==> config.mk <==
export PLATFORM = asap7
export DESIGN_NAME = cop0_vic
export DESIGN_NICKNAME = d
export VERILOG_FILES = /design/src/rtl/cop0_pkg.sv /design/src/rtl/cop0_timer.sv /design/src/rtl/cop0_vic.sv
export SDC_FILE = /design/constraint.sdc
export NUM_CORES = 1
export LEC_CHECK = 0
export ABC_AREA = 0
export BUFFER_PORTS_ARGS = -buffer_cell BUFx2_ASAP7_75t_R
export CAP_MARGIN = 20
export CORE_MARGIN = 0.5
export CORE_UTILIZATION = 55
export CORNER = BC
export CTS_CLUSTER_DIAMETER = 8
export CTS_CLUSTER_SIZE = 24
export DETAILED_ROUTE_END_ITERATION = 16
export GPL_ROUTABILITY_DRIVEN = 0
export MAX_ROUTING_LAYER = M5
export PLACE_DENSITY = 0.89
export SYNTH_ARGS = -nofsm -noshare
export SYNTH_HDL_FRONTEND = slang
export SYNTH_HIERARCHICAL = 1
export SYNTH_MINIMUM_KEEP_SIZE = 0
export SYNTH_SLANG_ARGS = --single-unit
==> constraint.sdc <==
# times in ps, capacitances in fF
create_clock -name i_clk -period 1090 [get_ports i_clk]
set_input_delay 109 -clock i_clk [delete_from_list [all_inputs] [get_ports i_clk]]
set_output_delay 109 -clock i_clk [all_outputs]
set_load 3 [all_outputs]
==> src/rtl/cop0_pkg.sv <==
// Shared definitions for the cop0_vic exception/interrupt controller:
// register map, STATUS field positions and exception vector indices.
package cop0_pkg;

  localparam logic [4:0] ADDR_STATUS  = 5'd1;
  localparam logic [4:0] ADDR_CAUSE   = 5'd2;
  localparam logic [4:0] ADDR_EPC     = 5'd3;
  localparam logic [4:0] ADDR_COUNT   = 5'd4;
  localparam logic [4:0] ADDR_COMPARE = 5'd5;

  localparam int ST_IE        = 0;
  localparam int ST_EXL       = 1;
  localparam int ST_VE        = 2;
  localparam int ST_EN_BASE   = 8;
  localparam int ST_EN_OVF    = ST_EN_BASE + 0;
  localparam int ST_EN_RI     = ST_EN_BASE + 1;
  localparam int ST_MASK_BASE = 10;

  localparam int VEC_OVF      = 0;
  localparam int VEC_RI       = 1;
  localparam int VEC_TIMER    = 2;
  localparam int VEC_IRQ_BASE = 3;

  localparam logic [31:0] STATUS_RESET = 32'h0000_0101;

endpackage

==> src/rtl/cop0_timer.sv <==
// Free-running COUNT register with COMPARE match flag (TI).
// TI is sticky until software rewrites COMPARE.
module cop0_timer (
  input  logic        i_clk,
  input  logic        i_rst_n,
  input  logic        i_count_load,
  input  logic        i_compare_load,
  input  logic [31:0] i_data,
  output logic [31:0] o_count,
  output logic [31:0] o_compare,
  output logic        o_ti
);

  logic [31:0] count_q, count_d;
  logic [31:0] compare_q, compare_d;
  logic        ti_q, ti_d;

  always_comb begin
    count_d   = i_count_load ? i_data : count_q + 32'd1;
    compare_d = i_compare_load ? i_data : compare_q;
    ti_d      = ti_q;
    if (count_d == compare_q) ti_d = 1'b1;
    // A COMPARE write acknowledges the interrupt, even against a match this cycle.
    if (i_compare_load) ti_d = 1'b0;
  end

  // NOTE: sequential state uses non-blocking assignments so every flop samples
  // pre-edge values; blocking here would create order-dependent races.
  always_ff @(posedge i_clk or negedge i_rst_n) begin
    if (!i_rst_n) begin
      count_q   <= 32'd0;
      compare_q <= 32'hFFFF_FFFF;
      ti_q      <= 1'b0;
    end else begin
      count_q   <= count_d;
      compare_q <= compare_d;
      ti_q      <= ti_d;
    end
  end

  assign o_count   = count_q;
  assign o_compare = compare_q;
  assign o_ti      = ti_q;

endmodule

==> src/rtl/cop0_vic.sv <==
// Coprocessor-0 with maskable synchronised interrupts, COUNT/COMPARE timer,
// fixed-priority arbitration and optional vectored handler addresses.
module cop0_vic
  import cop0_pkg::*;
#(
  parameter int          NUM_IRQ      = 6,
  parameter logic [31:0] HANDLER_BASE = 32'h0000_0010,
  parameter int          VECTOR_SHIFT = 4,
  parameter int          SYNC_STAGES  = 2
) (
  input  logic               i_clk,
  input  logic               i_rst_n,
  input  logic               i_arithmetic_overflow,
  input  logic               i_unknown_command,
  input  logic               i_unknown_func,
  input  logic [NUM_IRQ-1:0] i_irq,
  input  logic               i_mtc0,
  input  logic               i_eret,
  input  logic [4:0]         i_address,
  input  logic [31:0]        i_data,
  input  logic [31:0]        i_pc_to_epc,
  output logic [31:0]        o_data,
  output logic [31:0]        o_epc_to_pc,
  output logic               o_exception,
  output logic [31:0]        o_handler_address,
  output logic               o_timer_irq
);

  localparam int NUM_REQ = NUM_IRQ + 3;
  localparam int TI_BIT  = ST_MASK_BASE + NUM_IRQ;

  logic [NUM_IRQ-1:0] sync_q [SYNC_STAGES];
  logic [NUM_IRQ-1:0] irq_sync;
  logic [31:0]        status_q, status_d;
  logic [31:0]        epc_q, epc_d;
  logic [4:0]         cause_idx_q, cause_idx_d;
  logic [31:0]        cause_rd;
  logic [31:0]        count, compare;
  logic               ti;
  logic [NUM_REQ-1:0] req;
  logic               any_req;
  logic [4:0]         win_idx;
  logic               take;
  logic               wr_status, wr_count, wr_compare;

  assign wr_status  = i_mtc0 && (i_address == ADDR_STATUS);
  assign wr_count   = i_mtc0 && (i_address == ADDR_COUNT);
  assign wr_compare = i_mtc0 && (i_address == ADDR_COMPARE);

  cop0_timer u_timer (
    .i_clk          (i_clk),
    .i_rst_n        (i_rst_n),
    .i_count_load   (wr_count),
    .i_compare_load (wr_compare),
    .i_data         (i_data),
    .o_count        (count),
    .o_compare      (compare),
    .o_ti           (ti)
  );

  // NOTE: synchroniser flops are reset too, so a reset mid-operation cannot
  // leave a stale interrupt level in the pipeline.
  always_ff @(posedge i_clk or negedge i_rst_n) begin
    if (!i_rst_n) begin
      for (int s = 0; s < SYNC_STAGES; s++) sync_q[s] <= '0;
    end else begin
      sync_q[0] <= i_irq;
      for (int s = 1; s < SYNC_STAGES; s++) sync_q[s] <= sync_q[s-1];
    end
  end

  assign irq_sync = sync_q[SYNC_STAGES-1];

  // NOTE: every combinational output gets a default first so no path leaves
  // it unassigned, which would infer a latch.
  always_comb begin
    req            = '0;
    req[VEC_OVF]   = i_arithmetic_overflow & status_q[ST_EN_OVF];
    req[VEC_RI]    = (i_unknown_command | i_unknown_func) & status_q[ST_EN_RI];
    req[VEC_TIMER] = ti & status_q[TI_BIT];
    for (int k = 0; k < NUM_IRQ; k++)
      req[VEC_IRQ_BASE + k] = irq_sync[k] & status_q[ST_MASK_BASE + k];
  end

  // Lowest index wins: scan from the bottom priority upward so it overwrites last.
  always_comb begin
    win_idx = 5'd0;
    for (int i = NUM_REQ - 1; i >= 0; i--)
      if (req[i]) win_idx = 5'(i);
  end

  assign any_req = |req;
  assign take    = status_q[ST_IE] & ~status_q[ST_EXL] & any_req;

  always_comb begin
    o_handler_address = HANDLER_BASE;
    if (status_q[ST_VE] && any_req)
      o_handler_address = HANDLER_BASE + (32'(win_idx) << VECTOR_SHIFT);
  end

  always_comb begin
    status_d = status_q;
    if (wr_status) begin
      status_d         = i_data;
      status_d[ST_EXL] = status_q[ST_EXL];
    end
    if (i_eret) status_d[ST_EXL] = 1'b0;
    if (take)   status_d[ST_EXL] = 1'b1;
    epc_d       = take ? i_pc_to_epc : epc_q;
    cause_idx_d = take ? win_idx : cause_idx_q;
  end

  always_ff @(posedge i_clk or negedge i_rst_n) begin
    if (!i_rst_n) begin
      status_q    <= STATUS_RESET;
      epc_q       <= 32'd0;
      cause_idx_q <= 5'd0;
    end else begin
      status_q    <= status_d;
      epc_q       <= epc_d;
      cause_idx_q <= cause_idx_d;
    end
  end

  always_comb begin
    cause_rd                               = '0;
    cause_rd[4:0]                          = cause_idx_q;
    cause_rd[ST_MASK_BASE +: NUM_IRQ]      = irq_sync;
    cause_rd[TI_BIT]                       = ti;
  end

  always_comb begin
    case (i_address)
      ADDR_STATUS:  o_data = status_q;
      ADDR_CAUSE:   o_data = cause_rd;
      ADDR_EPC:     o_data = epc_q;
      ADDR_COUNT:   o_data = count;
      ADDR_COMPARE: o_data = compare;
      default:      o_data = 32'd0;
    endcase
  end

  assign o_epc_to_pc = epc_q;
  assign o_exception = take;
  assign o_timer_irq = ti;

endmodule

==> impl_metrics.env, run 1 <==
export IMPL_synth_yosys_seq_area_share=0.4172
export IMPL_final_core_area_utilization=0.6461
export IMPL_post_synth_instance_area_um2=131.8
export IMPL_areaGrowthSynthToFinish_pct=16.15
export IMPL_power_per_cell_area_mw_per_mm2=5699
export IMPL_critical_path_max_fanout=54
export IMPL_maxCapViolCount=0
export IMPL_diodes=0
export IMPL_max_freq_mhz=1544
export IMPL_timing_critical_path_required_ps=1133
export IMPL_final_setup_violations=0
export IMPL_tritoncts="built"
export IMPL_cts_hold_buffers_added=0
export IMPL_detailedPlacementHpwl_um=2209
export IMPL_max_slew_margin_rel=0.2236
export IMPL_drt_first_iter_violations=383
export IMPL_critPathLaunchType="input port"
export IMPL_postRouteAntennaNets=0
export IMPL_flop_and_latch_count_out_of_synthesis=145
export IMPL_route_vias_total=10390
export IMPL_number_of_buffers_on_the_longest_clock_path=2
export IMPL_fin_crit_ps=647.7
export IMPL_clk_pin_slew_worst_paths_ps=14
export IMPL_worst_setup_path_type="in -> reg"
export IMPL_crit_arrival_ps=690
export IMPL_number_of_rows_created_at_floorplan=57
export IMPL_layout_worst_path_cycle_share=0.5942
export IMPL_cts_made_buffers=17
export IMPL_yosysUniqueCellTypes=43
export IMPL_port_buffer_count=151
export IMPL_floorplan_initialDensity=0.5563
export IMPL_drt_pass1_iter_count=4
export IMPL_grt_first_pass_wirelength_um=4638
export IMPL_total_length_of_routed_m4_wires_um=436
export IMPL_tritoncts_num_sinks=145
export IMPL_yosys_warnings=33
export IMPL_route_final_wire_length_um=3101
export IMPL_nets=1306
export IMPL_leakage_nw=75.35
export IMPL_final_layout_size_suffix_gt1_frac=0.3072
export IMPL_cts_setup_buffers=0
export IMPL_vias_per_cell=7.690
export IMPL_grt_pass1_vias=8912
export IMPL_final_setup_worst_slack_ps=442.3
export IMPL_outcome="finished clean"
export IMPL_hold_viol=0
export IMPL_core_area_um2=236.9
export IMPL_die_width_um=16.48
export IMPL_synth_compound_area_share=0.2351
export IMPL_dieArea_um2=271.5
export IMPL_worstMarginPinSlew_ps=248.4
export IMPL_skew_pair_late_insertion_delay_ps=63
export IMPL_tns_ps=0
export IMPL_final_max_slew_violation_count=0
export IMPL_setup_repair_after_global_routing_missed_its_margin="false"
export IMPL_cts_root_buf="BUFx4_ASAP7_75t_R"
export IMPL_track_usage=0.1783
export IMPL_vdd_drop_max_uv=1777
export IMPL_m3RoutedLength_um=1552
export IMPL_synth_adder_area_share=0
export IMPL_die_h_um=16.48
export IMPL_grt_max_degree=77
export IMPL_synth_simple_gate_area_share=0.2022
export IMPL_dp_worst_setup_slack_ps=398.8
export IMPL_setup_worst_path_end_class="register"
export IMPL_cts_repair_resize_count=0
export IMPL_holdCritPathClass="reg -> reg"
export IMPL_drt_m2_wl_um=985
export IMPL_largest_family_of_logic_cells_by_synthesized_area="compound AO/OA/AOI/OAI gates"
export IMPL_fin_total_pwr_w=0.0008721
export IMPL_top_level_ports=180
export IMPL_routed_length_per_placed_instance_um=2.295
export IMPL_timing_hold_ws_ps=28.28
export IMPL_fin_skew_ps=4.254
export IMPL_h_tree_lvl_count=4
export IMPL_yosys_area_share_xor_xnor=0.03796
export IMPL_drcViolationCount=0
export IMPL_per_instance_average_area_after_synthesis_um2=0.1358
export IMPL_grt_overflow=0
export IMPL_netlist_instances=970
state kept, by name, indices dropped and copies added, names as in the netlist:
register,flops
u_timer/o_compare,32
cause_idx_q,4
sync_q,6
irq_sync,6
u_timer/o_count,32
status_q,32
o_epc_to_pc,32
u_timer/o_ti,1
critical path, cell delays in order:
cell	delay (ps)
BUFx2_ASAP7_75t_R	30
INVx1_ASAP7_75t_R	17
AND4x1_ASAP7_75t_R	88
AND2x2_ASAP7_75t_R	94
INVx1_ASAP7_75t_R	131
OA211x2_ASAP7_75t_R	81
AND2x2_ASAP7_75t_R	17
OR5x1_ASAP7_75t_R	27
OR5x1_ASAP7_75t_R	31
OR5x1_ASAP7_75t_R	36
OAI21x1_ASAP7_75t_R	7
cell type report:
class / instances / area, µm²
clock buffer: 17 / 3.368
clock inverter: 15 / 2.916
fill: 1213 / 83.82
inverter: 150 / 6.605
multi-input combinational: 582 / 62.62
sequential: 145 / 54.97
tap: 114 / 3.324
tie: 173 / 7.567
timing repair buffer: 155 / 11.66
cell usage after synthesis, drive strengths merged:
cell type  instances  share of area
AOI21              7         0.0062
OA211             10         0.0089
OA22               3         0.0033
AND3              41          0.027
TIEHI              2        0.00066
NAND3              1         0.0012
AO22              27          0.027
OAI22             13          0.014
AND4               4         0.0031
AO221             14          0.015
AND2              54          0.036
OA31               7          0.012
NOR2              49          0.033
OA21              17          0.013
OR5               13          0.012
XNOR2             28          0.034
OR3               24          0.016
INV              150          0.050
NAND2             23          0.015
BUF               90          0.056
OR4               31          0.024
AOI211             1         0.0013
AO21             110          0.075
AO222             10          0.013
AOI22              3         0.0033
DFFASRHQN        145           0.42
TIELO              1        0.00033
AO31               2         0.0035
XOR2               3         0.0037
NOR3               8         0.0097
OAI21             23          0.020
OA221              1         0.0018
AO32              15          0.013
AOI221             2         0.0031
OR2               38          0.025
cells by family after synthesis:
family,Yosys count
and+or+nand+nor,286
AOI/OAI and AO/OA,265
buffers and inverters,240
DFF,145
xor gates and xnor gates,31
other,3
worst paths after layout:
kind                                     from               endpoint  slack (ps)  cells after the start
setup / recovery                 i_address[0]           u_timer/o_ti         442                     11
hold / removal                      sync_q[7]            irq_sync[1]          28                      1
min in group asynchronous             i_rst_n         o_epc_to_pc[6]          47                      1
hold reg to reg                     sync_q[7]            irq_sync[1]          28                      1
max in group asynchronous             i_rst_n  u_timer/o_compare[12]         921                      2
setup reg to reg           u_timer/o_count[5]           u_timer/o_ti         714                      8
placed cells by master, fill, tap and decap left out, types with 10 or more instances in the layout:
cell	netlist	layout
TIELOx1_ASAP7_75t_R	1	28
OR2x2_ASAP7_75t_R	38	38
AO21x2_ASAP7_75t_R	20	20
OA211x2_ASAP7_75t_R	10	10
BUFx2_ASAP7_75t_R	72	150
AO32x1_ASAP7_75t_R	15	15
OAI21x1_ASAP7_75t_R	23	23
AO221x1_ASAP7_75t_R	14	14
OR3x1_ASAP7_75t_R	24	24
OAI22x1_ASAP7_75t_R	13	13
OR4x1_ASAP7_75t_R	30	30
AND3x1_ASAP7_75t_R	41	41
NAND2x1_ASAP7_75t_R	23	23
XNOR2x2_ASAP7_75t_R	26	26
OA21x2_ASAP7_75t_R	17	17
DFFASRHQNx1_ASAP7_75t_R	145	145
AND2x2_ASAP7_75t_R	53	53
TIEHIx1_ASAP7_75t_R	2	145
INVx1_ASAP7_75t_R	149	149
AO222x2_ASAP7_75t_R	10	10
OR5x1_ASAP7_75t_R	13	13
AO21x1_ASAP7_75t_R	90	90
AO22x1_ASAP7_75t_R	27	27
NOR2x1_ASAP7_75t_R	49	49
BUFx10_ASAP7_75t_R	0	16
through the flow:
stage	instances	cell area [µm²]
floorplan	1140	139.2
CTS	1351	153.0
finish	1351	153.0
global placement	1318	146.4
global route	1351	153.0
detailed placement	1319	146.7
routing by layer:
metal  share of wire  track usage  vias to the layer above
M5             0.041      0.04037                        0
M1                 -            -                     3619
M7                 0            -                        -
M3              0.50       0.2797                     1073
M6                 0            -                        0
M2              0.32       0.3235                     5535
M4              0.14      0.02886                      162
power breakdown:
part	internal, W	leakage (nW)	total [W]	switching (W)
clock	0.0000987	4.59	0.000198	0.0000990
sequential	0.000264	16.9	0.000324	0.0000601
combinational	0.000183	53.9	0.000351	0.000168
total	0.000545	75.4	0.000872	0.000327
Note: power is estimated with default switching activity, not from simulation.
==> run 2, diff against run 1 <==
--- a/config.mk
+++ b/config.mk
@@ -9,14 +9,14 @@
 export BUFFER_PORTS_ARGS = -buffer_cell BUFx2_ASAP7_75t_R
 export CAP_MARGIN = 20
 export CORE_MARGIN = 0.5
-export CORE_UTILIZATION = 55
+export CORE_UTILIZATION = 52
 export CORNER = BC
 export CTS_CLUSTER_DIAMETER = 8
 export CTS_CLUSTER_SIZE = 24
 export DETAILED_ROUTE_END_ITERATION = 16
 export GPL_ROUTABILITY_DRIVEN = 0
 export MAX_ROUTING_LAYER = M5
-export PLACE_DENSITY = 0.89
+export PLACE_DENSITY = 0.88
 export SYNTH_ARGS = -nofsm -noshare
 export SYNTH_HDL_FRONTEND = slang
 export SYNTH_HIERARCHICAL = 1
==> constraint.sdc (replaced) <==
# times in ps, capacitances in fF
create_clock -name i_clk -period 530 [get_ports i_clk]
set_input_delay 53 -clock i_clk [delete_from_list [all_inputs] [get_ports i_clk]]
set_output_delay 53 -clock i_clk [all_outputs]
set_load 3 [all_outputs]
==> run 2 against run 1 <==
Against the previous run: clock power up 110%; non-clock buffer count up 21; critical path depth is 5 lower; global-route usage shrank 0.57 points; largest cell class unchanged.
==> impl_metrics.env, run 2 (same netlist as run 1, synthesis figures left out) <==
export IMPL_cts_root_buf="BUFx4_ASAP7_75t_R"
export IMPL_highest_signal_layer="M5"
export IMPL_fin_skew_ps=4.062
export IMPL_tritoncts="built"
export IMPL_placedCellCount=1326
export IMPL_vdd_drop_max_uv=4432
export IMPL_hold_viol=0
export IMPL_dieArea_um2=286.2
export IMPL_grt_max_degree=66
export IMPL_mostFrequentLayoutCell="BUFx2_ASAP7_75t_R"
export IMPL_fin_crit_ps=387.4
export IMPL_finalNonFillerCells=1373
export IMPL_tns_ps=0
export IMPL_crit_arrival_ps=334
export IMPL_leakage_nw=76.63
export IMPL_total_length_of_routed_m4_wires_um=453
export IMPL_cpMostUsedCell="INVx1_ASAP7_75t_R"
export IMPL_crit_path_top_delay_cell="AO31x2_ASAP7_75t_R"
export IMPL_track_usage=0.1726
export IMPL_grt_first_pass_wirelength_um=4809
export IMPL_diodes=0
export IMPL_drt_m2_wl_um=981
export IMPL_final_layout_size_suffix_gt1_frac=0.3182
export IMPL_tritoncts_num_sinks=145
export IMPL_power_per_cell_area_mw_per_mm2=11780
export IMPL_outcome="finished clean"
export IMPL_final_max_slew_violation_count=0
export IMPL_die_width_um=16.92
export IMPL_number_of_buffers_on_the_longest_clock_path=2
export IMPL_skew_pair_late_insertion_delay_ps=63
export IMPL_floorplan_initialDensity=0.5300
export IMPL_detailedPlacementHpwl_um=2264
export IMPL_setup_repair_after_global_routing_missed_its_margin="false"
export IMPL_worstMarginPinSlew_ps=288.5
export IMPL_drt_pass1_iter_count=4
export IMPL_cts_setup_buffers=0
export IMPL_critical_path_max_fanout=37
export IMPL_cts_hold_buffers_added=13
export IMPL_max_freq_mhz=2581
export IMPL_vias_per_cell=7.572
export IMPL_timing_critical_path_required_ps=477
export IMPL_holdCritPathClass="in -> reg"
export IMPL_critPathLaunchType="register"
export IMPL_number_of_rows_created_at_floorplan=58
export IMPL_worst_setup_path_type="reg -> out"
export IMPL_final_fill_count=1256
export IMPL_die_h_um=16.92
export IMPL_route_vias_total=10400
export IMPL_top_level_ports=180
export IMPL_setup_worst_path_end_class="output pin"
export IMPL_m3RoutedLength_um=1598
export IMPL_grt_pass1_vias=9402
export IMPL_grt_overflow=0
export IMPL_drcViolationCount=0
export IMPL_clk_pin_slew_worst_paths_ps=13
export IMPL_layout_worst_path_cycle_share=0.7310
export IMPL_maxCapViolCount=0
export IMPL_areaGrowthSynthToFinish_pct=16.75
export IMPL_max_stage_delay_ps=58
export IMPL_drt_first_iter_violations=262
export IMPL_crit_chain="INVx1 > INVx1 > OA211x2 > AO31x2 > INVx4 > BUFx2"
export IMPL_timing_hold_ws_ps=2.263
export IMPL_route_final_wire_length_um=3149
export IMPL_core_area_um2=248.6
export IMPL_postRouteAntennaNets=0
export IMPL_nets=1327
export IMPL_cts_repair_resize_count=0
export IMPL_max_slew_margin_rel=0.09829
export IMPL_h_tree_lvl_count=4
export IMPL_cts_made_buffers=17
export IMPL_port_buffer_count=151
export IMPL_final_setup_violations=0
export IMPL_final_cell_mix="BUFx2_ASAP7_75t_R, INVx1_ASAP7_75t_R, DFFASRHQNx1_ASAP7_75t_R, TIEHIx1_ASAP7_75t_R, AO21x1_ASAP7_75t_R"
export IMPL_routed_length_per_placed_instance_um=2.294
## run 2: changes by cell type in the layout (fill, tap and decap cells not counted), sizes merged
cell / before / now
BUF: 172 / 198
CKINVDC: 6 / 2
INV: 159 / 157
## run 2: critical path, delay by kind of cell (launching register included)
family	cells	cell delay (ps)
AOI/OAI and AO/OA	2	85
buffers and inverters	4	119
DFF	1	51
## run 2: power breakdown
| part | total [W] | leakage, nW | internal [W] | switching, W |
|---|---|---|---|---|
| Combinational | 0.000727 | 54.9 | 0.000377 | 0.000350 |
| Sequential | 0.000666 | 16.9 | 0.000543 | 0.000124 |
| Clock | 0.000420 | 4.82 | 0.000244 | 0.000176 |
| Total | 0.00181 | 76.6 | 0.00116 | 0.000649 |
## run 2: final cells by class
cell class	count	area, µm²	area share
inverters	150	6.605	0.04293
tie cells	173	7.567	0.04919
flip-flops and latches	145	54.97	0.3573
clock inverters	9	1.239	0.008056
well taps	116	3.383	0.02199
clock buffers	22	4.418	0.02872
repair buffers	176	13.03	0.08473
multi-input cells	582	62.62	0.4071
## run 2: per-stage QoR
| stage | utilization | setup WS [ps] | instance area (µm²) | power [W] |
|---|---|---|---|---|
| after CTS | 0.6179 | 148.6 | 153.6 | 0.001805 |
| after global routing | 0.6188 | 133.8 | 153.8 | 0.001859 |
| after detailed placement | 0.5913 | 132.1 | 147.0 | 0.001386 |
| after floorplan | - | 156.5 | 139.2 | 0.001256 |
| final | 0.6188 | 142.6 | 153.8 | 0.001813 |
| after global placement | 0.5913 | 136.3 | 147.0 | 0.001374 |
## run 2: metal layers
metal | global-route usage | vias up
M7 | - | -
M6 | - | 0
M5 | 0.03284 | 0
M4 | 0.03661 | 145
M3 | 0.2780 | 1015
M2 | 0.3015 | 5576
M1 | - | 3660
## run 2: path summary, 6_finish.rpt
path                               startpoint  cells past startpoint                     to  slack, ps
min in group asynchronous             i_rst_n                      1           status_q[16]         15
max                              u_timer/o_ti                      6            o_exception        143
max reg2reg                u_timer/o_count[5]                      8           u_timer/o_ti        159
max in group asynchronous             i_rst_n                      1  u_timer/o_compare[27]        394
min                            i_pc_to_epc[4]                      2         o_epc_to_pc[4]          2
min reg2reg                        sync_q[11]                      1            irq_sync[5]         29
==> run 3, diff against run 2 <==
--- a/config.mk
+++ b/config.mk
@@ -9,14 +9,14 @@
 export BUFFER_PORTS_ARGS = -buffer_cell BUFx2_ASAP7_75t_R
 export CAP_MARGIN = 20
 export CORE_MARGIN = 0.5
-export CORE_UTILIZATION = 52
+export CORE_UTILIZATION = 55
 export CORNER = BC
 export CTS_CLUSTER_DIAMETER = 8
 export CTS_CLUSTER_SIZE = 24
 export DETAILED_ROUTE_END_ITERATION = 16
 export GPL_ROUTABILITY_DRIVEN = 0
 export MAX_ROUTING_LAYER = M5
-export PLACE_DENSITY = 0.88
+export PLACE_DENSITY = 0.89
 export SYNTH_ARGS = -nofsm -noshare
 export SYNTH_HDL_FRONTEND = slang
 export SYNTH_HIERARCHICAL = 1
==> constraint.sdc (replaced) <==
# times in ps, capacitances in fF
create_clock -name i_clk -period 360 [get_ports i_clk]
set_input_delay 36 -clock i_clk [delete_from_list [all_inputs] [get_ports i_clk]]
set_output_delay 36 -clock i_clk [all_outputs]
set_load 3 [all_outputs]
==> run 3 against run 2 <==
Against the previous run: cell count rose by 10%; clock power rose by 43%; worst hold slack got worse by 0.64 ps; worst setup slack got worse by 110 ps; clock skew rose by 0.27 ps; combinational power rose by 57%; non-clock buffer count rose by 143; design area rose by 7.6%; sequential share of layout area fell by 2.5 points; via count rose by 8.0%; flip-flop and latch count did not move; critical path type is now reg -> reg.
==> impl_metrics.env, run 3 (same netlist as run 1, synthesis figures left out) <==
export IMPL_cts_repair_resize_count=0
export IMPL_final_setup_violations=0
export IMPL_leakage_nw=84.17
export IMPL_track_usage=0.2013
export IMPL_clk_pin_slew_worst_paths_ps=13
export IMPL_grt_overflow=0
export IMPL_areaGrowthSynthToFinish_pct=25.66
export IMPL_final_cell_mix="BUFx2_ASAP7_75t_R, INVx1_ASAP7_75t_R, DFFASRHQNx1_ASAP7_75t_R, TIEHIx1_ASAP7_75t_R, AO21x1_ASAP7_75t_R"
export IMPL_setup_repair_after_global_routing_missed_its_margin="false"
export IMPL_die_h_um=16.48
export IMPL_outcome="finished clean"
export IMPL_grt_first_pass_wirelength_um=5213
export IMPL_final_setup_worst_slack_ps=28.72
export IMPL_route_vias_total=11220
export IMPL_worst_r2r_startpoint="u_timer/o_count[12]"
export IMPL_routed_length_per_placed_instance_um=2.269
export IMPL_nets=1470
export IMPL_holdCritPathClass="in -> reg"
export IMPL_max_slew_margin_rel=0.5478
export IMPL_die_width_um=16.48
export IMPL_hold_viol=0
export IMPL_drt_first_iter_violations=358
export IMPL_route_final_wire_length_um=3437
export IMPL_placedCellCount=1342
export IMPL_layout_worst_path_cycle_share=0.9202
export IMPL_max_freq_mhz=3019
export IMPL_core_area_um2=236.9
export IMPL_maxCapViolCount=0
export IMPL_crit_chain="OR4x1 > OR4x1 > BUFx6f > OA21x2 > AO22x1 > XNOR2x2 > OR5x1 > OR5x1 > OAI21x1"
export IMPL_cts_setup_buffers=0
export IMPL_rrSetupSlack_ps=29
export IMPL_dp_worst_setup_slack_ps=31.80
export IMPL_vdd_drop_max_uv=5774
export IMPL_critical_path_max_fanout=10
export IMPL_grt_max_degree=66
export IMPL_tritoncts="built"
export IMPL_r2r_end="u_timer/o_ti"
export IMPL_h_tree_lvl_count=4
export IMPL_mostFrequentLayoutCell="BUFx2_ASAP7_75t_R"
export IMPL_finalInstanceArea_um2=165.6
export IMPL_cp_num_buf_inv=1
export IMPL_grt_pass1_vias=10110
export IMPL_dieArea_um2=271.5
export IMPL_detailedPlacementHpwl_um=2302
export IMPL_worst_setup_path_type="reg -> reg"
export IMPL_fin_crit_ps=331.3
export IMPL_worstMarginPinSlew_ps=144.7
export IMPL_placedInstanceArea_um2=148.8
export IMPL_drt_pass1_iter_count=4
export IMPL_tritoncts_num_sinks=145
export IMPL_critical_path_top_delay_family="simple AND/OR/NAND/NOR gates"
export IMPL_cts_root_buf="BUFx4_ASAP7_75t_R"
export IMPL_timing_critical_path_depth=9
export IMPL_rr_worst_depth=9
export IMPL_max_stage_delay_ps=61
export IMPL_final_layout_size_suffix_gt1_frac=0.3883
export IMPL_number_of_buffers_on_the_longest_clock_path=2
export IMPL_crit_path_top_delay_cell="DFFASRHQNx1_ASAP7_75t_R"
export IMPL_postRouteAntennaNets=0
export IMPL_setup_worst_path_end_class="register"
export IMPL_timing_hold_ws_ps=1.619
export IMPL_critPathLaunch="u_timer/o_count[12]"
export IMPL_timing_critical_path_required_ps=407
export IMPL_cts_hold_buffers_added=132
export IMPL_fin_skew_ps=4.335
export IMPL_vias_per_cell=7.409
export IMPL_crit_arrival_ps=378
export IMPL_power_per_cell_area_mw_per_mm2=16360
export IMPL_port_buffer_count=151
export IMPL_crit_end="u_timer/o_ti"
export IMPL_final_max_slew_violation_count=0
export IMPL_finalNonFillerCells=1515
export IMPL_number_of_rows_created_at_floorplan=57
export IMPL_cts_made_buffers=17
export IMPL_drcViolationCount=0
export IMPL_skew_pair_late_insertion_delay_ps=64
export IMPL_top_level_ports=180
export IMPL_tns_ps=0
export IMPL_critPathLaunchType="register"
export IMPL_diodes=0
export IMPL_floorplan_initialDensity=0.5563
[run 3: cell types whose count changed in the layout (fill, tap and decap cells not counted)]
| cell | delta |
|---|---|
| BUFx2_ASAP7_75t_R | +125 |
| BUFx3_ASAP7_75t_R | +13 |
| BUFx6f_ASAP7_75t_R | +5 |
| INVx5_ASAP7_75t_R | +4 |
| BUFx12_ASAP7_75t_R | -3 |
| CKINVDCx6p67_ASAP7_75t_R | +3 |
| BUFx8_ASAP7_75t_R | -2 |
| INVx3_ASAP7_75t_R | -2 |
| CKINVDCx5p33_ASAP7_75t_R | +1 |
| CKINVDCx8_ASAP7_75t_R | +1 |
| INVx4_ASAP7_75t_R | -1 |
[run 3: metrics by stage]
| step | power, W | utilization |
|---|---|---|
| 3_5_place_dp | 0.002057 | 0.6283 |
| 4_1_cts | 0.002684 | 0.6963 |
| 5_1_grt | 0.002773 | 0.6990 |
| 3_3_place_gp | 0.002041 | 0.6283 |
| 2_1_floorplan | 0.001849 | - |
| 6_report | 0.002709 | 0.6990 |
[run 3: how the worst min path moves through the flow]
stage          startpoint               endpoint  slack [ps]  cells after the start
2_1_floorplan     i_rst_n            status_q[0]          10                      0
3_3_place_gp    sync_q[9]            irq_sync[3]          31                      1
3_5_place_dp    sync_q[6]            irq_sync[0]          31                      1
4_1_cts        i_data[25]  u_timer/o_compare[25]        0.06                      3
5_1_grt         i_data[2]            status_q[2]        0.01                      3
6_report        i_data[2]            status_q[2]           2                      3
[run 3: report_power, final]
group          leakage, nW  total (W)  switching, W  internal, W
Clock                 4.58   0.000602      0.000303     0.000299
Sequential            16.9   0.000966      0.000169     0.000797
Combinational         62.7    0.00114      0.000548     0.000592
[run 3: layer usage]
metal  routed length (µm)  global-route usage  share of wire  up-vias
M4                    535             0.04182           0.16      200
M3                   1744              0.3255           0.51     1210
M5                    147             0.04128          0.043        0
M1                      -                   -              -     3945
M7                      0                   -              0        -
M2                   1010              0.3478           0.29     5869
M6                      0                   -              0        0
[run 3: worst min-delay path, cell delays in order]
cell and delay [ps]:
BUFx2_ASAP7_75t_R 11, BUFx2_ASAP7_75t_R 15, AO21x1_ASAP7_75t_R 15
[run 3: layout make-up]
type | count | area [µm²]
repair buffers | 319 | 24.01
tie cells | 173 | 7.567
fillers | 1107 | 71.28
inverters | 150 | 6.605
clock buffers | 17 | 3.368
multi-input cells | 582 | 62.62
flip-flops and latches | 145 | 54.97
clock inverters | 15 | 3.106
well taps | 114 | 3.324
